The PDK used here is IHP SG13G2 with a modified .lib file: the timing, capacitance and power values were changed, while the .lef, .gds and wire RC files are unchanged. All results below are for the modified .lib, and differ from what the original PDK gives.

$ cat src/rtl/dsp_scaler_capture.sv
// ---------------------------------------------------------------------------
// dsp_scaler_capture
//
// Captures interval counts from an upstream timed counter, forwards them on a
// single-entry AXI4-Stream-style output, and keeps running statistics
// (maximum and a 2^AVG_LOG2-sample windowed mean) over every captured count.
//
// Parameters
//   MODE      "NORMAL"      : count_valid_in is a 1-cycle flag; every cycle
//                             with it high is a capture.
//             "ACKNOWLEDGE" : count_valid_in is a level held until the
//                             upstream counter is restarted through ack_out.
//   AVG_LOG2  0..7, averaging window is 2^AVG_LOG2 captures.
//
// Ports
//   clk             single clock for all logic
//   rst_n           asynchronous active-low reset, released synchronously
//   count_in        interval count (25 bits, 2^24 is an ordinary value)
//   count_valid_in  count_in is valid (pulse or level, see MODE)
//   ack_out         registered restart pulse to the upstream counter
//   cnt_tdata       captured count on the output stream
//   cnt_tvalid      output stream valid
//   cnt_tready      output stream ready
//   max_out         largest count since the last clear
//   avg_out         mean of the last completed window
//   avg_valid       1-cycle strobe when avg_out is updated
//   drop_count      saturating count of captures lost to stream backpressure
//   stat_clr        synchronous clear of max, accumulator, sample counter and
//                   drop_count; the stream and the capture FSM ignore it
// ---------------------------------------------------------------------------
module dsp_scaler_capture #(
    parameter string MODE     = "NORMAL",
    parameter int    AVG_LOG2 = 4,
    localparam int   DATA_W   = 25
) (
    input  logic              clk,
    input  logic              rst_n,
    input  logic [DATA_W-1:0] count_in,
    input  logic              count_valid_in,
    output logic              ack_out,
    output logic [DATA_W-1:0] cnt_tdata,
    output logic              cnt_tvalid,
    input  logic              cnt_tready,
    output logic [DATA_W-1:0] max_out,
    output logic [DATA_W-1:0] avg_out,
    output logic              avg_valid,
    output logic [7:0]        drop_count,
    input  logic              stat_clr
);

    localparam bit ACK_MODE = (MODE == "ACKNOWLEDGE");

    // The accumulator must hold the sum of a full window without wrapping.
    localparam int ACC_W  = DATA_W + AVG_LOG2;

    // A zero-width sample counter is not legal, so AVG_LOG2=0 keeps one bit
    // that never leaves 0 (every capture completes the window).
    localparam int SCNT_W = (AVG_LOG2 > 0) ? AVG_LOG2 : 1;
    localparam logic [SCNT_W-1:0] SCNT_LAST = SCNT_W'((1 << AVG_LOG2) - 1);

    typedef enum logic [1:0] {
        IDLE     = 2'd0,
        ACK      = 2'd1,
        ACK_WAIT = 2'd2
    } state_t;

    state_t state;
    state_t state_nxt;

    logic              capture_p0;
    logic              stream_free_p0;
    logic              drop_p0;
    logic              win_done_p0;
    logic [ACC_W-1:0]  acc_sum_p0;

    logic [ACC_W-1:0]  acc;
    logic [SCNT_W-1:0] scnt;

    // Drop counter saturates rather than wrapping so a long stall is visible.
    function automatic logic [7:0] sat_inc8(input logic [7:0] v);
        return (v == 8'hFF) ? v : v + 8'd1;
    endfunction

    // Window mean: the sum of 2^AVG_LOG2 samples shifted down, truncated.
    function automatic logic [DATA_W-1:0] window_mean(input logic [ACC_W-1:0] s);
        return DATA_W'(s >> AVG_LOG2);
    endfunction

    // ---- stage p0: capture decision (combinational on this cycle's inputs)
    always_comb begin
        state_nxt  = state;
        capture_p0 = 1'b0;
        if (!ACK_MODE) begin
            state_nxt  = IDLE;
            capture_p0 = count_valid_in;
        end else begin
            case (state)
                IDLE: begin
                    if (count_valid_in) begin
                        capture_p0 = 1'b1;
                        state_nxt  = ACK;
                    end
                end
                ACK: begin
                    state_nxt = ACK_WAIT;
                end
                ACK_WAIT: begin
                    // The upstream counter drops its level once it has seen
                    // the restart; only then may a new level be captured.
                    if (!count_valid_in) begin
                        state_nxt = IDLE;
                    end
                end
                default: begin
                    state_nxt = IDLE;
                end
            endcase
        end
    end

    // The single output slot is free when empty or being drained this cycle,
    // which lets a capture coincide with a handshake without dropping.
    assign stream_free_p0 = !cnt_tvalid || cnt_tready;
    assign drop_p0        = capture_p0 && !stream_free_p0;

    assign acc_sum_p0  = acc + ACC_W'(count_in);
    assign win_done_p0 = (scnt == SCNT_LAST);

    // ---- stage p1: registered results, visible the cycle after capture
    always_ff @(posedge clk or negedge rst_n) begin
        if (!rst_n) begin
            state   <= IDLE;
            ack_out <= 1'b0;
        end else begin
            state   <= state_nxt;
            ack_out <= ACK_MODE && capture_p0;
        end
    end

    always_ff @(posedge clk or negedge rst_n) begin
        if (!rst_n) begin
            cnt_tvalid <= 1'b0;
            cnt_tdata  <= '0;
        end else if (capture_p0 && stream_free_p0) begin
            cnt_tvalid <= 1'b1;
            cnt_tdata  <= count_in;
        end else if (cnt_tready) begin
            cnt_tvalid <= 1'b0;
        end
    end

    always_ff @(posedge clk or negedge rst_n) begin
        if (!rst_n) begin
            drop_count <= '0;
        end else if (stat_clr) begin
            drop_count <= '0;
        end else if (drop_p0) begin
            drop_count <= sat_inc8(drop_count);
        end
    end

    // Statistics see every capture, including ones dropped from the stream.
    // stat_clr wins over a coincident capture, and leaves avg_out untouched.
    always_ff @(posedge clk or negedge rst_n) begin
        if (!rst_n) begin
            max_out   <= '0;
            avg_out   <= '0;
            avg_valid <= 1'b0;
            acc       <= '0;
            scnt      <= '0;
        end else if (stat_clr) begin
            max_out   <= '0;
            avg_valid <= 1'b0;
            acc       <= '0;
            scnt      <= '0;
        end else begin
            avg_valid <= 1'b0;
            if (capture_p0) begin
                if (count_in > max_out) begin
                    max_out <= count_in;
                end
                if (win_done_p0) begin
                    avg_out   <= window_mean(acc_sum_p0);
                    avg_valid <= 1'b1;
                    acc       <= '0;
                    scnt      <= '0;
                end else begin
                    acc  <= acc_sum_p0;
                    scnt <= scnt + 1'b1;
                end
            end
        end
    end

endmodule

$ cat config.mk
export PLATFORM = ihp-sg13g2
export DESIGN_NAME = dsp_scaler_capture
export DESIGN_NICKNAME = d
export VERILOG_FILES = /design/src/rtl/dsp_scaler_capture.sv
export SDC_FILE = /design/constraint.sdc
export NUM_CORES = 1
export LEC_CHECK = 0
export BUFFER_PORTS_ARGS = -buffer_cell sg13g2_buf_2
export CAP_MARGIN = 20
export CORE_MARGIN = 24
export CORE_UTILIZATION = 63
export CTS_CLUSTER_DIAMETER = 60
export CTS_CLUSTER_SIZE = 4
export DETAILED_ROUTE_END_ITERATION = 16
export GPL_ROUTABILITY_DRIVEN = 0
export LIB_FILES = /design/modified/sg13g2_stdcell_typ_1p20V_25C.lib
export PLACE_DENSITY = 0.89
export SLEW_MARGIN = 5
export SYNTH_ARGS = -nofsm -noshare
export SYNTH_HDL_FRONTEND = slang
export SYNTH_SLANG_ARGS = --single-unit
$ cat constraint.sdc
create_clock -name clk -period 6.2 [get_ports clk]
set_input_delay 1.24 -clock clk [delete_from_list [all_inputs] [get_ports clk]]
set_output_delay 1.24 -clock clk [all_outputs]
set_load 0.02 [all_outputs]
$ cat ihp-sg13g2_excerpts/config.mk
# Excerpt of ihp-sg13g2/config.mk
# A value set with ?= is a default, which the design's own settings replace.
export DONT_USE_CELLS += \
sg13g2_lgcp_1 \
sg13g2_sighold \
sg13g2_slgcp_1 \
sg13g2_dfrbp_2
export IO_PLACER_V ?= Metal2
export IO_PLACER_H ?= Metal3
export CORE_MARGIN ?= 17.5
export PLACE_DENSITY ?= 0.65
export MIN_ROUTING_LAYER    ?= Metal2
export MAX_ROUTING_LAYER    ?= Metal5
$ cat ihp-sg13g2_excerpts/tech.lef
# Excerpt of ihp-sg13g2/lef/sg13g2_tech.lef
LAYER Metal1
  TYPE ROUTING ;
  DIRECTION HORIZONTAL ;
  PITCH 0.42 ;
  WIDTH 0.16 ;
END Metal1
LAYER Metal2
  TYPE ROUTING ;
  DIRECTION VERTICAL ;
  PITCH 0.48 ;
  WIDTH 0.20 ;
END Metal2
LAYER Metal3
  TYPE ROUTING ;
  DIRECTION HORIZONTAL ;
  PITCH 0.42 ;
  WIDTH 0.20 ;
END Metal3
LAYER Metal4
  TYPE ROUTING ;
  DIRECTION VERTICAL ;
  PITCH 0.48 ;
  WIDTH 0.20 ;
END Metal4
LAYER Metal5
  TYPE ROUTING ;
  DIRECTION HORIZONTAL ;
  PITCH 0.42 ;
  WIDTH 0.20 ;
END Metal5
# Excerpt of ihp-sg13g2/lef/sg13g2_stdcell.lef
SITE CoreSite
  CLASS CORE ;
  SIZE 0.48 BY 3.78 ;
END CoreSite
$ cat ihp-sg13g2_excerpts/setRC.tcl
# Excerpt of ihp-sg13g2/setRC.tcl
# Resistance in kohm and capacitance in pF, per um of wire. Final timing uses extracted values instead.
set_layer_rc -layer Metal2 -resistance 2.53519E-03 -capacitance 1.69121E-04
set_layer_rc -layer Metal3 -resistance 1.54329E-03 -capacitance 1.82832E-04
set_layer_rc -layer Metal4 -resistance 6.31424E-04 -capacitance 1.66454E-04
set_layer_rc -layer Metal5 -resistance 6.84051E-04 -capacitance 8.57431E-05
set_wire_rc -signal -resistance 2.07259E-03 -capacitance 1.73072E-04
set_wire_rc -clock -resistance 2.48603E-03 -capacitance 1.44812E-04
$ cat ihp-sg13g2_excerpts/modified/cells.lib
/* Modified .lib (not the original IHP SG13G2 values) */
/* An excerpt, not the whole library; the values are the modified ones that the flow read. It holds,
   for a selection of cell families, the type with the most instances after synthesis (run 1). It
   also covers part of the worst setup path after synthesis (run 1). Delay tables are given for some
   arcs of that path, cut to the rows and columns near its slews and loads. Of an arc's conditions,
   only those that set its delay on the path are kept. Further tables are examples, with their first
   few index points only. Everything else is left out. */
/* /design/modified/sg13g2_stdcell_typ_1p20V_25C.lib (modified) */
library (sg13g2_stdcell_typ_1p20V_25C) {
  delay_model : table_lookup;
  capacitive_load_unit (1,pf);
  leakage_power_unit : "1pW";
  time_unit : "1ns";
  voltage_unit : "1V";
  nom_voltage : 1.2;
  power_lut_template (POWER_7x7ds1) {
    variable_1 : input_transition_time;
    variable_2 : total_output_net_capacitance;
  }
  lu_table_template (TIMING_DELAY_7x7ds1) {
    variable_1 : input_net_transition;
    variable_2 : total_output_net_capacitance;
  }
  power_lut_template (passive_POWER_7x1ds1) {
    variable_1 : input_transition_time;
  }
  cell (sg13g2_a21oi_1) {
    area : 9.072;
    cell_leakage_power : 109.898;
    pin (Y) {
      direction : "output";
      function : "!((A1*A2)+B1)";
      timing () {
        related_pin : "A1";
        timing_sense : negative_unate;
        timing_type : combinational;
        cell_rise (TIMING_DELAY_7x7ds1) {
          index_1 ("0.3294, 0.6408");
          index_2 ("0.001, 0.0234");
          values ( \
            "0.174082, 0.478587", \
            "0.206006, 0.605816" \
          );
        }
      }
    }
    pin (A1) {
      direction : "input";
      capacitance : 0.00226044;
    }
    pin (A2) {
      direction : "input";
      capacitance : 0.00228712;
    }
    pin (B1) {
      direction : "input";
      capacitance : 0.00215872;
    }
  }
  cell (sg13g2_and2_1) {
    area : 9.072;
    cell_leakage_power : 96.327;
    pin (X) {
      direction : "output";
      function : "(A*B)";
      timing () {
        related_pin : "A";
        timing_sense : positive_unate;
        timing_type : combinational;
        cell_rise (TIMING_DELAY_7x7ds1) {
          index_1 ("0.0186, 0.0966, 0.174");
          index_2 ("0.001, 0.0234");
          values ( \
            "0.0702754, 0.143187", \
            "0.104396, 0.17834", \
            "0.126788, 0.201607" \
          );
        }
      }
    }
    pin (A) {
      direction : "input";
      capacitance : 0.00244086;
    }
    pin (B) {
      direction : "input";
      capacitance : 0.00243468;
    }
  }
  cell (sg13g2_buf_1) {
    area : 7.2576;
    cell_leakage_power : 83.8409;
    pin (X) {
      direction : "output";
      function : "A";
      timing () {
        related_pin : "A";
        timing_sense : positive_unate;
        timing_type : combinational;
        cell_fall (TIMING_DELAY_7x7ds1) {
          index_1 ("0.0186, 0.0966");
          index_2 ("0.0234, 0.039");
          values ( \
            "0.125154, 0.165618", \
            "0.164878, 0.205419" \
          );
        }
      }
    }
    pin (A) {
      direction : "input";
      capacitance : 0.00199178;
    }
  }
  cell (sg13g2_dfrbpq_1) {
    area : 48.9888;
    cell_leakage_power : 581.988;
    pin (Q) {
      direction : "output";
      function : "IQ";
      timing () {
        related_pin : "CLK";
        timing_sense : non_unate;
        timing_type : rising_edge;
        cell_rise (TIMING_DELAY_7x7ds1) {
          index_1 ("0.0186, 0.0966");
          index_2 ("0.001, 0.0234");
          values ( \
            "0.256352, 0.363352", \
            "0.317968, 0.425911" \
          );
        }
      }
    }
    pin (CLK) {
      direction : "input";
      capacitance : 0.00232653;
      internal_power () {
        rise_power (passive_POWER_7x1ds1) {
          index_1 ("0.0186, 0.0966");
          values ( \
            "0.0079537, 0.00767556" \
          );
        }
      }
    }
    pin (D) {
      direction : "input";
      capacitance : 0.00119248;
    }
    pin (RESET_B) {
      direction : "input";
      capacitance : 0.00427279;
    }
    ff (IQ,IQN) {
      clear : "RESET_B'";
      clocked_on : "CLK";
      next_state : "D";
    }
  }
  cell (sg13g2_inv_1) {
    area : 5.4432;
    cell_leakage_power : 66.7834;
    pin (Y) {
      direction : "output";
      function : "!(A)";
      timing () {
        related_pin : "A";
        timing_sense : negative_unate;
        timing_type : combinational;
        cell_rise (TIMING_DELAY_7x7ds1) {
          index_1 ("0.0186, 0.0966");
          index_2 ("0.001, 0.0234, 0.039");
          values ( \
            "0.0203591, 0.0840479, 0.126856", \
            "0.0394351, 0.126105, 0.170619" \
          );
        }
      }
    }
    pin (A) {
      direction : "input";
      capacitance : 0.0030395;
    }
  }
  cell (sg13g2_mux2_1) {
    area : 18.144;
    cell_leakage_power : 189.681;
    pin (X) {
      direction : "output";
      function : "(!S*A0)+(S*A1)";
      internal_power () {
        related_pin : "S";
        rise_power (POWER_7x7ds1) {
          index_1 ("0.0186, 0.0966");
          index_2 ("0.001, 0.0234, 0.039");
          values ( \
            "0.00608144, 0.00633644, 0.00635486", \
            "0.00602024, 0.00626231, 0.00630144" \
          );
        }
      }
    }
    pin (A0) {
      direction : "input";
      capacitance : 0.00216883;
    }
    pin (A1) {
      direction : "input";
      capacitance : 0.00225;
    }
    pin (S) {
      direction : "input";
      capacitance : 0.00393924;
    }
  }
  cell (sg13g2_mux2_2) {
    area : 19.9584;
    pin (X) {
      direction : "output";
      function : "(!S*A0)+(S*A1)";
      timing () {
        related_pin : "S";
        timing_sense : positive_unate;
        timing_type : combinational;
        when : "(!A0 * A1)";
        cell_rise (TIMING_DELAY_7x7ds1) {
          index_1 ("0.174, 0.3294, 0.6408");
          index_2 ("0.001, 0.0468, 0.078");
          values ( \
            "0.27343, 0.416105, 0.495306", \
            "0.343565, 0.492726, 0.571703", \
            "0.44649, 0.607481, 0.687224" \
          );
        }
      }
    }
    pin (A0) {
      direction : "input";
      capacitance : 0.00216222;
    }
    pin (A1) {
      direction : "input";
      capacitance : 0.00224271;
    }
    pin (S) {
      direction : "input";
      capacitance : 0.0039329;
    }
  }
  cell (sg13g2_nand2_1) {
    area : 7.2576;
    cell_leakage_power : 91.8075;
    pin (Y) {
      direction : "output";
      function : "!(A*B)";
    }
    pin (A) {
      direction : "input";
      capacitance : 0.00308795;
    }
    pin (B) {
      direction : "input";
      capacitance : 0.00318659;
    }
  }
  cell (sg13g2_nand4_1) {
    area : 10.8864;
    pin (Y) {
      direction : "output";
      function : "!(A*B*C*D)";
      timing () {
        related_pin : "D";
        timing_sense : negative_unate;
        timing_type : combinational;
        cell_fall (TIMING_DELAY_7x7ds1) {
          index_1 ("0.0966, 0.174");
          index_2 ("0.001, 0.0234");
          values ( \
            "0.181686, 0.484275", \
            "0.211255, 0.523438" \
          );
        }
      }
    }
    pin (A) {
      direction : "input";
      capacitance : 0.003072;
    }
    pin (B) {
      direction : "input";
      capacitance : 0.00322106;
    }
    pin (C) {
      direction : "input";
      capacitance : 0.0032411;
    }
    pin (D) {
      direction : "input";
      capacitance : 0.00320929;
    }
  }
  cell (sg13g2_nor2_1) {
    area : 7.2576;
    cell_leakage_power : 54.7295;
    pin (Y) {
      direction : "output";
      function : "!(A+B)";
    }
    pin (A) {
      direction : "input";
      capacitance : 0.00273661;
    }
    pin (B) {
      direction : "input";
      capacitance : 0.00262715;
    }
  }
  cell (sg13g2_nor3_1) {
    area : 9.072;
    pin (Y) {
      direction : "output";
      function : "!(A+B+C)";
      timing () {
        related_pin : "B";
        timing_sense : negative_unate;
        timing_type : combinational;
        cell_fall (TIMING_DELAY_7x7ds1) {
          index_1 ("0.0966, 0.174, 0.3294");
          index_2 ("0.001, 0.0234, 0.039");
          values ( \
            "0.0638598, 0.141927, 0.183105", \
            "0.0820939, 0.182511, 0.230741", \
            "0.106346, 0.243638, 0.305196" \
          );
        }
      }
    }
    pin (A) {
      direction : "input";
      capacitance : 0.00270988;
    }
    pin (B) {
      direction : "input";
      capacitance : 0.00272003;
    }
    pin (C) {
      direction : "input";
      capacitance : 0.00260888;
    }
  }
  cell (sg13g2_o21ai_1) {
    area : 9.072;
    cell_leakage_power : 111.443;
    pin (Y) {
      direction : "output";
      function : "!((A1+A2)*B1)";
      timing () {
        related_pin : "A1";
        timing_sense : negative_unate;
        timing_type : combinational;
        cell_rise (TIMING_DELAY_7x7ds1) {
          index_1 ("0.0186, 0.0966, 0.174");
          index_2 ("0.001, 0.0234, 0.039");
          values ( \
            "0.0761993, 0.254935, 0.377322", \
            "0.108697, 0.291876, 0.414586", \
            "0.129828, 0.323492, 0.446651" \
          );
        }
      }
      internal_power () {
        related_pin : "B1";
        rise_power (POWER_7x7ds1) {
          index_1 ("0.0186, 0.0966, 0.174");
          index_2 ("0.001, 0.0234, 0.039");
          values ( \
            "0.00165709, 0.00215961, 0.00215215", \
            "0.00150703, 0.00192866, 0.00196679", \
            "0.00165211, 0.00178712, 0.00192054" \
          );
        }
      }
    }
    pin (A1) {
      direction : "input";
      capacitance : 0.00364127;
    }
    pin (A2) {
      direction : "input";
      capacitance : 0.00360785;
    }
    pin (B1) {
      direction : "input";
      capacitance : 0.0034664;
    }
  }
  cell (sg13g2_or2_1) {
    area : 9.072;
    cell_leakage_power : 145.917;
    pin (X) {
      direction : "output";
      function : "(A+B)";
      timing () {
        related_pin : "A";
        timing_sense : positive_unate;
        timing_type : combinational;
        cell_rise (TIMING_DELAY_7x7ds1) {
          index_1 ("0.0186, 0.0966");
          index_2 ("0.001, 0.0234, 0.039");
          values ( \
            "0.0789134, 0.171277, 0.232084", \
            "0.130943, 0.224039, 0.28492" \
          );
        }
      }
    }
    pin (A) {
      direction : "input";
      capacitance : 0.0025675;
    }
    pin (B) {
      direction : "input";
      capacitance : 0.002389;
    }
  }
  cell (sg13g2_tielo) {
    area : 7.2576;
    cell_leakage_power : 45.6999;
    pin (L_LO) {
      direction : "output";
      function : "0";
    }
  }
  cell (sg13g2_xnor2_1) {
    area : 14.5152;
    cell_leakage_power : 185.029;
    pin (Y) {
      direction : "output";
      function : "!(A^B)";
      timing () {
        related_pin : "A";
        timing_sense : non_unate;
        timing_type : combinational;
        cell_rise (TIMING_DELAY_7x7ds1) {
          index_1 ("0.0186, 0.0966, 0.174");
          index_2 ("0.001, 0.0234");
          values ( \
            "0.0614676, 0.210649", \
            "0.0925897, 0.246999", \
            "0.111923, 0.278395" \
          );
        }
      }
    }
    pin (A) {
      direction : "input";
      capacitance : 0.00404769;
    }
    pin (B) {
      direction : "input";
      capacitance : 0.00366358;
    }
  }
}
# results with the modified .lib
# Word-level counts from Yosys, hierarchy flattened
# Index checks and enable logic that the tools add are counted.
[op_classes]
n_reduce_logical = 12
n_lt_le_gt_ge = 1
bitwise = 1
addsub = 3
n_eq_ne = 3
n_mux = 17
[op_table]
columns = ["cell", "n"]
rows = [
  ["2-to-1 mux 29 bit", 3],
  ["2-to-1 mux 25 bit", 3],
  ["adder 29 x 25 -> 29 bit", 1],
  ["> comparator 25 bit", 1],
  ["2-to-1 mux 8 bit", 3],
  ["2-to-1 mux 4 bit", 3],
  ["adder 8 x 1 -> 8 bit (second input constant)", 1],
  ["equality test 8 bit (second input constant)", 1],
  ["nonzero test 2 bit", 4],
  ["2-to-1 mux 1 bit", 5],
  ["adder 4 x 1 -> 4 bit (second input constant)", 1],
  ["equality test 4 bit (second input constant)", 1],
  ["AND reduction 2 bit", 2],
  ["AND reduction 3 bit", 1],
  ["logical AND 1 bit", 2],
  ["zero test 1 bit", 2],
  ["!= test 2 bit (second input constant)", 1],
  ["logical OR 1 bit", 1],
  ["NOT 1 bit", 1],
]
[word_totals]
elab_cells = 45
regBits = 118
inputBits = 30

# Logic depth before layout (Yosys ltp)
# Gate-level depths: netlist (run 1).
[depth]
depth_word = 6
depth_mapped = 14
ltp_nobuf = 10

# Worst setup path before layout (run 1)
# OpenSTA, ideal clock, no wires.
[synth_timing]
path_kind = "input -> register"
startpoint = "input count_in[15]"
endpoint = "register acc[21]"
required_time_ns = 5.996
path_stages = 11
setup_ns = 0.204
t_arrival_ns = 3.651
slack_ns = 2.345
cell_sequence = "buf_1 a21o_1 a221oi_1 nor3_1 a21oi_1 nand4_1 a21oi_1 mux2_2 nand4_1 a21o_1 a21o_1"
[synth_between]
elab_chain_len = 4
[synth_rtl]
columns = ["item", "line", "rtl"]
rows = [
  ["start, declared", "38", "input logic [DATA_W-1:0] count_in,"],
  ["adder 29 x 25 -> 29 bit", "126", "assign acc_sum_p0 = acc + ACC_W'(count_in);"],
  ["2-to-1 mux 29 bit", "182", "if (win_done_p0) begin"],
  ["2-to-1 mux 29 bit", "178", "if (capture_p0) begin"],
  ["2-to-1 mux 29 bit", "171", "end else if (stat_clr) begin"],
  ["end signal, assigned", "188", "acc <= acc_sum_p0;"],
  ["end, declared", "76", "logic [ACC_W-1:0] acc;"],
]
# Every way passes these cells. The select of a mux whose other input is x is not followed.
# A chain may end at the register's enable or synchronous reset.

# Final worst setup path (run 1)
[layout_timing]
startpoint = "input count_in[0]"
endpoint = "register acc[26]"
# Same word-level chain as after synthesis.

# The excerpt's cells in the synthesized netlist (run 1)
[synth_cells_by_type]
columns = ["lib_cell", "n", "area_um2"]
rows = [
  ["dfrbpq_1", 118, 5780.7],
  ["o21ai_1", 87, 789.3],
  ["nand2_1", 86, 624.2],
  ["buf_1", 68, 493.5],
  ["nor2_1", 65, 471.7],
  ["xnor2_1", 44, 638.7],
  ["inv_1", 41, 223.2],
  ["mux2_1", 40, 725.8],
  ["a21oi_1", 38, 344.7],
  ["nor3_1", 26, 235.9],
  ["and2_1", 21, 190.5],
  ["nand4_1", 18, 196.0],
  ["or2_1", 18, 163.3],
  ["mux2_2", 1, 20.0],
  ["tielo", 1, 7.3],
  ["types not in the excerpt (15)", 201, 2287.2],
  ["total", 873, 13191.8],
]

# Worst setup path after synthesis (run 1), arc by arc
# OpenSTA, ideal clock, no wires.
[synth_launch]
path_kind = "input -> register"
input_arrival_ns = 1.2400
[synth_arcs]
columns = ["lib_cell", "pins", "edges", "input_transition_ns", "load_pF", "arc_delay_ns"]
rows = [
  ["buf_1", "A->X", "fall->fall", 0.0000, 0.0246, 0.1187],
  ["a21o_1", "A1->X", "fall->fall", 0.0965, 0.0022, 0.2094],
  ["a221oi_1", "A2->Y", "fall->rise", 0.0433, 0.0027, 0.2396],
  ["nor3_1", "B->Y", "rise->fall", 0.1750, 0.0049, 0.0996],
  ["a21oi_1", "B1->Y", "fall->rise", 0.0652, 0.0057, 0.1492],
  ["nand4_1", "D->Y", "rise->fall", 0.1341, 0.0144, 0.3804],
  ["a21oi_1", "A1->Y", "fall->rise", 0.3311, 0.0067, 0.2514],
  ["mux2_2", "S->X", "rise->rise", 0.1809, 0.0031, 0.2831],
  ["nand4_1", "A->Y", "rise->fall", 0.0556, 0.0082, 0.2148],
  ["a21o_1", "A2->X", "fall->fall", 0.2174, 0.0021, 0.2770],
  ["a21o_1", "A2->X", "fall->fall", 0.0470, 0.0012, 0.1879],
]
[synth_capture]
t_arrival_ns = 3.6510
required_time_ns = 5.9963
slack_ns = 2.3453

# results with the modified .lib
==> results of run 1 <==
==> layer usage <==
layer | GRT usage (%) | up-vias | wire length, um
Metal4 | 0.434 | 4 | 1770
Metal2 | 26.9 | 3145 | 14300
Metal3 | 17.0 | 296 | 13300
Metal1 | - | 3339 | -
Metal5 | 0 | - | 34
==> worst paths after layout <==
kind	startpoint	endpoint	slack [ps]
worst min-delay path	avg_out[20]	avg_out[20]	460
worst max-delay path	count_in[0]	acc[26]	1910
worst min register to register	avg_out[20]	avg_out[20]	460
min in group asynchronous	rst_n	drop_count[1]	1130
max in group asynchronous	rst_n	cnt_tdata[13]	3800
worst max register to register	acc[0]	acc[26]	2470
==> flip-flops by register name, summed over array words and instances (netlist names) <==
register	cells
cnt_tdata	25
acc	29
avg_valid	1
max_out	25
drop_count	8
cnt_tvalid	1
scnt	4
avg_out	25
==> synth_stat cells, drive strengths merged <==
cell type,number,area share [%]
dfrbpq,118,44
o21ai,87,6.0
nand2,86,4.7
buf,82,5.0
nor2,65,3.6
xnor2,44,4.8
inv,41,1.7
mux2,41,5.7
a21oi,38,2.6
nor2b,34,2.3
xor2,34,3.7
nor3,26,1.8
a21o,23,2.2
nand2b,23,1.6
nand3,22,1.5
and2,21,1.4
a22oi,19,1.6
nand4,18,1.5
or2,18,1.2
a221oi,11,1.2
nor4,7,0.58
and3,5,0.48
or3,4,0.39
nand3b,3,0.29
and4,2,0.22
tielo,1,0.055
==> kinds of logic (layout without fill, tap and decap cells) <==
group	Yosys count	after routing	synth area share, %
DFF	118	118	43.8
AOI/OAI and AO/OA	178	178	13.6
other	1	1	0.0550
xor gates and xnor gates	78	78	8.58
muxes	41	41	5.65
and+or+nand+nor	334	334	21.6
buffers and inverters	123	284	6.66
==> cell type report <==
type,instances,area (sq um),share of cell area [%]
repair buffers,184,1540,9.84
inverters,41,223,1.42
flip-flops and latches,118,5780,36.9
multi-input cells,631,6530,41.6
clock buffers,59,1590,10.2
tie cells,1,7.26,0.0463
==> metrics by stage <==
step,worst slack [ps],cells
finish,1910,1034
global route,1600,1034
CTS,2020,1034
detailed placement,1740,975
global placement,1850,975
floorplan,2350,873
==> critical path, cell delays in order <==
cell and delay, ps:
buf_2 110, a21o_1 210, a221oi_1 300, o21ai_1 250
nand3_1 180, nand4_1 550, nand4_1 210, nand3_1 440
a22oi_1 460, nand2_1 270, a22oi_1 230
==> power breakdown <==
part | internal (uW) | switching [uW]
combinational | 108 | 178
sequential | 794 | 36.2
clock | 571 | 279
==> metrics.md, run 1 <==
| Metric | Value |
|---|---|
| Sequential share of the synthesized area | `43.8%` |
| Hold path cells | `2` |
| Clock slew at reported path FFs | `about 30 ps` |
| Crit start category | `primary input` |
| Die X | `193 um` |
| Largest net degree at the start of global routing | `17` |
| Dpl hpwl | `21.6 mm` |
| Worst EP arrival | `4430 ps` |
| CTS tree | `built` |
| Status | `complete, but fails checks` |
| R2R cell count | `10` |
| Worst slew pin tran | `a little under 600 ps` |
| Final cycle utilization of the critical path | `69.1%` |
| Peak supply drop | `0.00444 V` |
| Die H | `193 um` |
| Fill cell count | `816` |
| CTS HTree Levels | `5` |
| Ant diodes | `0` |
| DR WL/cell | `28.4 um` |
| F_max | `0.233 GHz` |
| Iter 0 DRT Violations | `466` |
| Unique masters post-synth | `30` |
| Minimum clock period after layout | `4290 ps` |
| Max Cap Viol | `0` |
| Yosys reg bits | `~120` |
| Commonest non-fill, non-tap cells in the layout | `buf_2 (124), dfrbpq_1 (118), o21ai_1 (87)` |
| Failing checks | `fanout limit` |
| Drt first pass iters | `4` |
| Final core utilization | `77.6%` |
| Slew Viols, Final | `0` |
| Commonest non-fill, non-tap cell in the layout | `buf_2` |
| Post-DRT Antenna Nets | `0` |
| Buffers on Ports | `114` |
| Max-fanout violation count | `1` |
| Post-synthesis cell count | `873` |
| Mapped cell area | `13,200 sq um` |
| # Taps | `0` |
| Root buf cell | `buf_8` |
| Highest fanout seen on the critical path | `7` |
| Clock Latency Late Sink | `about 410 ps` |
| Share of post-route cells with drive strength above 1 | `16.8%` |
| HP Class | `register to register` |
| Vias | `6,784` |
| Post-Route WL | `29.4 mm` |
| Area grow syn2layout | `18.8%` |
| Total clock sinks | `roughly 120` |
| Hold Vio Cnt, Final | `0` |
| Vias per cell | `6.56` |
| Setup Viol. Count Final | `0` |
| Starting density of the core | `65.3%` |
| Data required, critical path | `6350 ps` |
| Setup CP Type | `primary input to register` |
| CTS buffer count | `49` |
| Pwr per Cell Area | `125 nW/um^2` |
| Setup TNS | `0 ps` |
| Hold Slack | `460 ps` |
| Final Cell Area | `15,700 sq um` |
| Post-place instance area | `14,100 sq um` |
| CORE AREA | `20,200 sq um` |
| Syn Nets | `903` |
| Post-cts gate resize count | `0` |
| Leakage | `0.348 uW` |
| Initial antenna violation count | `0` |
| # Post-CTS Setup Buffers | `0` |
| Final net count | `1,056` |
| Clock skew | `5.68 ps` |
| Cell Rows | `37` |
| Yosys warns | `1` |
| Worst slew margin | `77.0%` |
| Tot Pwr | `approximately 2000 uW` |
| First-pass GRT wire length | `46.3 mm` |
| Avg Inst Size Synth | `between 15 and 20 sq um` |
| Vias in the first global route | `6,801` |
| Hold_buf cts | `0` |
| GRT Total Usage | `10.8%` |
| Worst setup EP type | `register` |
| Ports | `116` |
| CTS max path bufs | `3` |
| RSZ-0062 raised after global routing | `no` |
| Overflow after GRT | `0` |
| Die area | `37,100 sq um` |
| DRC Markers | `0` |
Power figures use the tool's default switching activity.
==> run 2, diff against run 1 <==
--- a/config.mk
+++ b/config.mk
@@ -5,16 +5,17 @@
 export SDC_FILE = /design/constraint.sdc
 export NUM_CORES = 1
 export LEC_CHECK = 0
+export ABC_AREA = 1
 export BUFFER_PORTS_ARGS = -buffer_cell sg13g2_buf_2
 export CAP_MARGIN = 20
 export CORE_MARGIN = 24
-export CORE_UTILIZATION = 63
+export CORE_UTILIZATION = 57
 export CTS_CLUSTER_DIAMETER = 60
 export CTS_CLUSTER_SIZE = 4
 export DETAILED_ROUTE_END_ITERATION = 16
 export GPL_ROUTABILITY_DRIVEN = 0
 export LIB_FILES = /design/modified/sg13g2_stdcell_typ_1p20V_25C.lib
-export PLACE_DENSITY = 0.89
+export PLACE_DENSITY = 0.83
 export SLEW_MARGIN = 5
 export SYNTH_ARGS = -nofsm -noshare
 export SYNTH_HDL_FRONTEND = slang
==> constraint.sdc (replaced) <==
create_clock -name clk -period 4.1 [get_ports clk]
set_input_delay 0.82 -clock clk [delete_from_list [all_inputs] [get_ports clk]]
set_output_delay 0.82 -clock clk [all_outputs]
set_load 0.02 [all_outputs]
# results with the modified .lib
==> run 2 against run 1 <==
Effect of this change: the flow still finishes with violations (fanout limit); first-iteration DRC count decreased by 29%; via count decreased by 18%; clock power increased by 51%; clock skew increased by 4.8 ps; critical path depth increased by 8; non-clock buffer count decreased by 22; die area decreased by 1.1%; count of clock-buffer cells in the layout unchanged.
==> metrics.md, run 2 <==
| Metric | Value |
|---|---|
| Setup Viol. Count Final | `0 (unchanged)` |
| Setup TNS | `0 ps (unchanged)` |
| Worst EP arrival | `3150 ps (-1280 ps)` |
| Failing checks | `fanout limit` |
| Initial antenna violation count | `0 (unchanged)` |
| Max Cap Viol | `0 (unchanged)` |
| Post-cts gate resize count | `0 (unchanged)` |
| Minimum clock period after layout | `around 2900 ps` |
| Peak supply drop | `0.00278 V (-37%)` |
| HP Class | `register to register` |
| Number of flip-flops in the largest register | `29 (unchanged)` |
| Min-delay src | `avg_out[18]` |
| Root buf cell | `buf_8` |
| Synth top area share | `49.2% (+5.4 points)` |
| Yosys warns | `1 (unchanged)` |
| Final net count | `1,002 (-5.1%)` |
| Max incr delay on CP | `250 ps (-300 ps)` |
| WHS Endpoint | `avg_out[18]` |
| Final cycle utilization of the critical path | `between 70% and 80%` |
| Worst slew margin | `78.9% (+1.9 points)` |
| Synth top area cells | `dfrbpq_1 (49%), nor2_1 (8.8%), inv_1 (7.7%)` |
| Logic pwr share | `13.2% (-1.3 points)` |
| R2R Setup Slk | `1260 ps (-1210 ps)` |
| NetSw | `699 uW (+42%)` |
| Tot Pwr | `2900 uW (+48%)` |
| Clock slew at reported path FFs | `30 ps (about the same)` |
| Clock Latency Late Sink | `420 ps (about the same)` |
| Post-DRT Antenna Nets | `0 (unchanged)` |
| Most common cell in the netlist | `inv_1` |
| Post-place instance area | `12,900 sq um (-8.5%)` |
| Hold_buf cts | `0 (unchanged)` |
| Critical path's top delay family | `compound AO/OA/AOI/OAI gates` |
| Slowest CP cell | `a21o_1` |
| Largest net degree at the start of global routing | `17 (unchanged)` |
| Clock power frac | `44.0% (+0.7 points)` |
| Status | `complete, but fails checks` |
| Drt first pass iters | `4 (unchanged)` |
| Ant diodes | `0 (unchanged)` |
| CP Cell Sequence | `buf_2, a22oi_1, nand3b_1, a21oi_2, a22oi_1, nor2_1, inv_1, a21oi_1, a21oi_1, nor2_1, nor3_1, nor2_2, nor3_1, nor2_2, nor3_2, nor3_2, buf_1, buf_1, a21o_1` |
| First-pass GRT wire length | `38.8 mm (-16%)` |
| Vias per cell | `5.70 (-13%)` |
| Post-synthesis cell count | `786 (-10%)` |
| Pwr per Cell Area | `200 nW/um^2 (+60%)` |
| Switching share of power | `24.1% (-0.99 points)` |
| # Post-CTS Setup Buffers | `0 (unchanged)` |
| Slew Viols, Final | `0 (unchanged)` |
| CTS tree | `built` |
| WP buf/inv | `4 (+3)` |
| Largest Register | `acc` |
| Yosys reg bits | `118 (unchanged)` |
| Share of post-route cells with drive strength above 1 | `23.2% (+6.3 points)` |
| Commonest non-fill, non-tap cells in the layout | `inv_1 (166), nor2_1 (142), buf_2 (124)` |
| Hold Vio Cnt, Final | `0 (unchanged)` |
| Primary FF master, synth | `dfrbpq_1` |
| Sequential share of the synthesized area | `49.2% (+5.4 points)` |
| Reg2reg start | `max_out[14]` |
| Iter 0 DRT Violations | `329 (-29%)` |
| Setup CP Type | `primary input to register` |
| Hold path cells | `2 (unchanged)` |
| Worst slew pin tran | `530 ps (-47.8 ps)` |
| Ports | `116 (unchanged)` |
| Avg Inst Size Synth | `15.0 sq um (-1.0%)` |
| CTS buffer count | `49 (unchanged)` |
| CTS HTree Levels | `5 (unchanged)` |
| Vias in the first global route | `5,843 (-14%)` |
| Crit start category | `primary input` |
| Post-Route WL | `25.0 mm (-15%)` |
| CORE AREA | `20,100 sq um (-0.66%)` |
| Clock skew | `10.5 ps (+4.78 ps)` |
| Fill cell count | `887 (+8.7%)` |
| Total clock sinks | `118 (unchanged)` |
| Hold Slack | `473 ps (+12.6 ps)` |
| F_max | `0.340 GHz` |
| Worst setup EP type | `register` |
| Starting density of the core | `58.6% (-6.7 points)` |
| # Taps | `0 (unchanged)` |
| GRT Total Usage | `9.25% (-1.6 points)` |
| R2R cell count | `19 (+9)` |
| Vias | `5,589 (-18%)` |
| Dpl hpwl | `19.2 mm (-11%)` |
| Leakage | `0.385 uW (+11%)` |
| Overflow after GRT | `0 (unchanged)` |
| Max-fanout violation count | `1 (unchanged)` |
| Die H | `192 um (-0.57%)` |
| R2R Path End | `max_out[17]` |
| Cell Rows | `37 (unchanged)` |
| Highest fanout seen on the critical path | `8 (+1)` |
| DR WL/cell | `25.5 um (-10%)` |
| Area leader, netlist | `dfrbpq_1` |
| Die area | `36,700 sq um (-1.1%)` |
| Mapped cell area | `11,800 sq um (-11%)` |
| Final Cell Area | `14,500 sq um (-7.6%)` |
| Buffers on Ports | `114 (unchanged)` |
| RSZ-0062 raised after global routing | `no` |
| Crit path launch | `count_in[13]` |
| Commonest non-fill, non-tap cell in the layout | `inv_1` |
| Register share of total power | `42.9% (+0.7 points)` |
| CTS max path bufs | `3 (unchanged)` |
| Data required, critical path | `4310 ps (-2040 ps)` |
| Die X | `192 um (-0.57%)` |
| DRC Markers | `0 (unchanged)` |
| Top cells by instance count after synthesis | `inv_1 (166), nor2_1 (142), dfrbpq_1 (118), a22oi_1 (55), a21oi_1 (53)` |
| Unique masters post-synth | `32 (+6.7%)` |
| Internal | `2200 uW (+50%)` |
| Area grow syn2layout | `23.2%` |
| Syn Nets | `816 (-9.6%)` |
run 2: cell count changes after synthesis, sizes merged, moves of 19 or more:
cell / change
nor2: +83
xor2: -22
buf: -55
mux2: -20
nand3: -19
o21ai: -86
nand2b: -22
inv: +125
a22oi: +36
nand2: -59
run 2: cell type report:
cell class / count / area (sq um) / share of cell area, %
Clock buffer: 59 / 1590 / 11.0
Inverter: 166 / 904 / 6.24
Multi-Input combinational cell: 474 / 4810 / 33.2
Sequential cell: 118 / 5780 / 39.9
Tie cell: 1 / 7.26 / 0.0501
Timing Repair Buffer: 162 / 1380 / 9.55
run 2: power by group through the flow:
stage	registers [uW]	logic (uW)	clock network, uW
5_1_grt	1250	428	1350
3_3_place_gp	1250	362	0
3_5_place_dp	1250	374	0
4_1_cts	1240	382	1280
6_report	1240	382	1280
2_1_floorplan	1270	221	0
run 2: kinds of logic after synthesis:
logic type / Yosys count / share of synthesized area (%)
AO/OA/AOI/OAI: 126 / 11.1
multiplexers: 21 / 3.24
other: 1 / 0.0617
XOR/XNOR: 38 / 4.69
flip-flops: 118 / 49.2
AND/OR/NAND/NOR: 289 / 21.8
buffers and inverters: 193 / 9.85
run 2: per-layer routing:
metal | share of wire [%] | up-vias | track usage (%) | routed length [um]
Metal1 | - | 2975 | - | -
Metal3 | 43 | 115 | 14.6 | 10800
Metal4 | 3.4 | 0 | 0.147 | 860
Metal2 | 53 | 2499 | 23.2 | 13300
Metal5 | 0 | - | 0 | 0
run 2: per-stage QoR:
stage               worst slack, ps  cells  utilization [%]
floorplan                      1240    786                -
global placement                851    921             64.2
detailed placement              797    921             64.2
CTS                            1190    980             72.1
global route                    843    980             72.1
finish                         1160    980             72.1
run 2: how the worst max path moves through the flow:
| stage | cells past startpoint | to | slack (ps) |
|---|---|---|---|
| floorplan | 28 | acc[28] | 1240 |
| finish | 19 | max_out[17] | 1160 |
| global placement | 19 | max_out[14] | 850 |
| CTS | 19 | max_out[17] | 1190 |
| detailed placement | 19 | max_out[13] | 800 |
| global route | 19 | max_out[17] | 840 |
run 2: worst register-to-register path, stage by stage, from the launching register on:
cell and delay [ps]:
dfrbpq_1 320, inv_1 100, a22oi_1 190, nand3b_1 210
a21oi_2 160, a22oi_1 130, nor2_1 90, inv_1 40
a21oi_1 100, a21oi_1 90, nor2_1 90, nor3_1 60
nor2_2 60, nor3_1 50, nor2_2 70, nor3_2 60
nor3_2 150, buf_1 200, buf_1 220, a21o_1 250
==> run 3, diff against run 2 <==
--- a/config.mk
+++ b/config.mk
@@ -9,13 +9,13 @@
 export BUFFER_PORTS_ARGS = -buffer_cell sg13g2_buf_2
 export CAP_MARGIN = 20
 export CORE_MARGIN = 24
-export CORE_UTILIZATION = 57
+export CORE_UTILIZATION = 52
 export CTS_CLUSTER_DIAMETER = 60
 export CTS_CLUSTER_SIZE = 4
 export DETAILED_ROUTE_END_ITERATION = 16
 export GPL_ROUTABILITY_DRIVEN = 0
 export LIB_FILES = /design/modified/sg13g2_stdcell_typ_1p20V_25C.lib
-export PLACE_DENSITY = 0.83
+export PLACE_DENSITY = 0.8
 export SLEW_MARGIN = 5
 export SYNTH_ARGS = -nofsm -noshare
 export SYNTH_HDL_FRONTEND = slang
==> constraint.sdc (replaced) <==
create_clock -name clk -period 2.6 [get_ports clk]
set_input_delay 0.52 -clock clk [delete_from_list [all_inputs] [get_ports clk]]
set_output_delay 0.52 -clock clk [all_outputs]
set_load 0.02 [all_outputs]
# results with the modified .lib
==> run 3 against run 2 <==
Effect of this change: the flow finishes with violations (fanout limit, setup timing); final cell count grew 15%; combinational power rose by 88%; total power is 62% higher; register-to-register slack worse by 1400 ps; sequential power up 58%; sequential share of layout area decreased by 3.7 points; setup slack got worse by 1300 ps; clock skew is 1.8 ps higher; via count up 14%; highest routed layer is now Metal5.
==> metrics.md, run 3 (same netlist as run 2, synthesis figures left out) <==
| Metric | Value |
|---|---|
| Status | `complete, but fails checks` |
| Failing checks | `fanout limit, setup timing` |
| Largest net degree at the start of global routing | `17 (unchanged)` |
| Slowest CP cell | `mux2_1` |
| Final Cell Area | `16,000 sq um (+10%)` |
| Metal2 WL | `14.7 mm (+10%)` |
| HP Class | `primary input to register` |
| Die area | `39,300 sq um (+7.2%)` |
| Area grow syn2layout | `36.1%` |
| Slew Viols, Final | `0 (unchanged)` |
| Clock Latency Late Sink | `420 ps (about the same)` |
| Die H | `198 um (+3.5%)` |
| CORE AREA | `22,100 sq um (+10%)` |
| Most frequent CP cell | `buf_1` |
| Leakage | `0.425 uW (+11%)` |
| Register area | `5790 sq um (+0.13%)` |
| Worst EP arrival | `2980 ps (-170 ps)` |
| Final net count | `1,152 (+15%)` |
| Data required, critical path | `2810 ps (-1500 ps)` |
| Die X | `198 um (+3.5%)` |
| Dpl hpwl | `20.2 mm (+5.2%)` |
| Vias in the first global route | `6,208 (+6.2%)` |
| CTS max path bufs | `3 (unchanged)` |
| Clock slew at reported path FFs | `30 ps (about the same)` |
| Commonest non-fill, non-tap cell in the layout | `buf_1` |
| RSZ-0062 raised after global routing | `yes` |
| Peak supply drop | `0.00515 V (+85%)` |
| Initial antenna violation count | `0 (unchanged)` |
| Post-Route WL | `27.6 mm (+10%)` |
| Drt first pass iters | `5 (+1)` |
| Metal3 WL | `11.6 mm (+7.3%)` |
| Setup TNS | `-2280 ps (-2280 ps)` |
| GRT Total Usage | `9.13% (-0.12 points)` |
| Multi-input logic area | `4970 sq um (+3.2%)` |
| F_max | `0.361 GHz` |
| Worst setup EP type | `register` |
| Hold Slack | `363 ps (-109 ps)` |
| CTS buffer count | `49 (unchanged)` |
| DR WL/cell | `24.4 um (-4.3%)` |
| Buffers on Ports | `114 (unchanged)` |
| Max-fanout violation count | `1 (unchanged)` |
| Hold Vio Cnt, Final | `0 (unchanged)` |
| Crit start category | `primary input` |
| Final cycle utilization of the critical path | `107%` |
| Ant diodes | `0 (unchanged)` |
| Root buf cell | `buf_8` |
| Pre-CTS WS | `-411 ps (-1210 ps)` |
| Fin cells | `1,130 (+15%)` |
| First-pass GRT wire length | `41.2 mm (+6.2%)` |
| Overflow after GRT | `0 (unchanged)` |
| Max incr delay on CP | `240 ps (about the same)` |
| Total clock sinks | `118 (unchanged)` |
| Vias per cell | `5.63 (-1.3%)` |
| CTS HTree Levels | `5 (unchanged)` |
| Number of flip-flops in the largest register | `29 (unchanged)` |
| Vias | `6,360 (+14%)` |
| Worst setup margin | `-174 ps (-1330 ps)` |
| Placed Cells | `1,015 (+10%)` |
| Hold_buf cts | `0 (unchanged)` |
| Share of post-route cells with drive strength above 1 | `25.4% (+2.2 points)` |
| Cell Rows | `39 (+5.4%)` |
| Highest fanout seen on the critical path | `3 (-5)` |
| Iter 0 DRT Violations | `312 (-5.2%)` |
| Largest Register | `acc` |
| DRC Markers | `0 (unchanged)` |
| Commonest non-fill, non-tap cells in the layout | `buf_1 (171), inv_1 (163), buf_2 (138)` |
| Fill cell count | `997 (+12%)` |
| Setup Viol. Count Final | `43 (+43)` |
| Setup CP Type | `primary input to register` |
| Post-place instance area | `13,600 sq um (+5.7%)` |
| Minimum clock period after layout | `2770 ps` |
| Worst slew pin tran | `582 ps (+51.6 ps)` |
| Pwr per Cell Area | `294 nW/um^2 (+47%)` |
| CTS tree | `built` |
| Worst slew margin | `76.8% (-2.1 points)` |
| Clock skew | `12.3 ps (+1.84 ps)` |
| Max Cap Viol | `0 (unchanged)` |
| Ports | `116 (unchanged)` |
| Starting density of the core | `53.1% (-5.5 points)` |
| Post-DRT Antenna Nets | `0 (unchanged)` |
| # Taps | `0 (unchanged)` |
| Metal4 Wirelength | `1.28 mm (+49%)` |
run 3: worst max-delay path: cells and delay by family:
kind,cells,cell delay [ps]
mux,1,240
xor+xnor,2,270
buf+inv,13,1050
simple gates,12,890
run 3: layer usage:
layer,up-vias,global-route usage [%],share of wire (%)
Metal3,199,14.0,42
Metal1,3272,-,-
Metal2,2887,23.4,53
Metal5,-,0,0.094
Metal4,2,0.136,4.7
run 3: final timing paths:
check,start,end,slack [ps],depth (start not counted)
worst max-delay path,count_in[1],avg_out[7],-170,28
worst min-delay path,count_valid_in,cnt_tvalid,360,3
worst max register to register,acc[1],avg_out[7],-170,26
worst min register to register,cnt_tdata[1],cnt_tdata[1],480,2
max in group asynchronous,rst_n,max_out[13],1440,4
min in group asynchronous,rst_n,acc[27],600,2
run 3: per-stage QoR:
step | utilization [%] | total power [uW]
6_report | 72.2 | 4700
5_1_grt | 72.2 | 4910
4_1_cts | 70.4 | 4670
3_5_place_dp | 61.5 | 2610
3_3_place_gp | 61.5 | 2590
2_1_floorplan | - | 2350
run 3: power by group:
group | internal [uW] | switching [uW]
combinational | 279 | 441
clock | 1360 | 659
sequential | 1900 | 63.6
run 3: area by class of cell:
class / count / area share [%]
sequential: 118 / 36.2
multi-input combinational: 474 / 31.0
timing repair buffer: 312 / 17.1
clock buffer: 59 / 9.97
inverter: 166 / 5.68
tie: 1 / 0.0454
run 3: timing repair:
| action | CTS | global route |
|---|---|---|
| setup buffers | 37 | 26 |
| cloned | 0 | 0 |
| gates resized for setup | 16 | 41 |
| pin swaps | 17 | 35 |
| setup endpoints to repair | 27 | 50 |
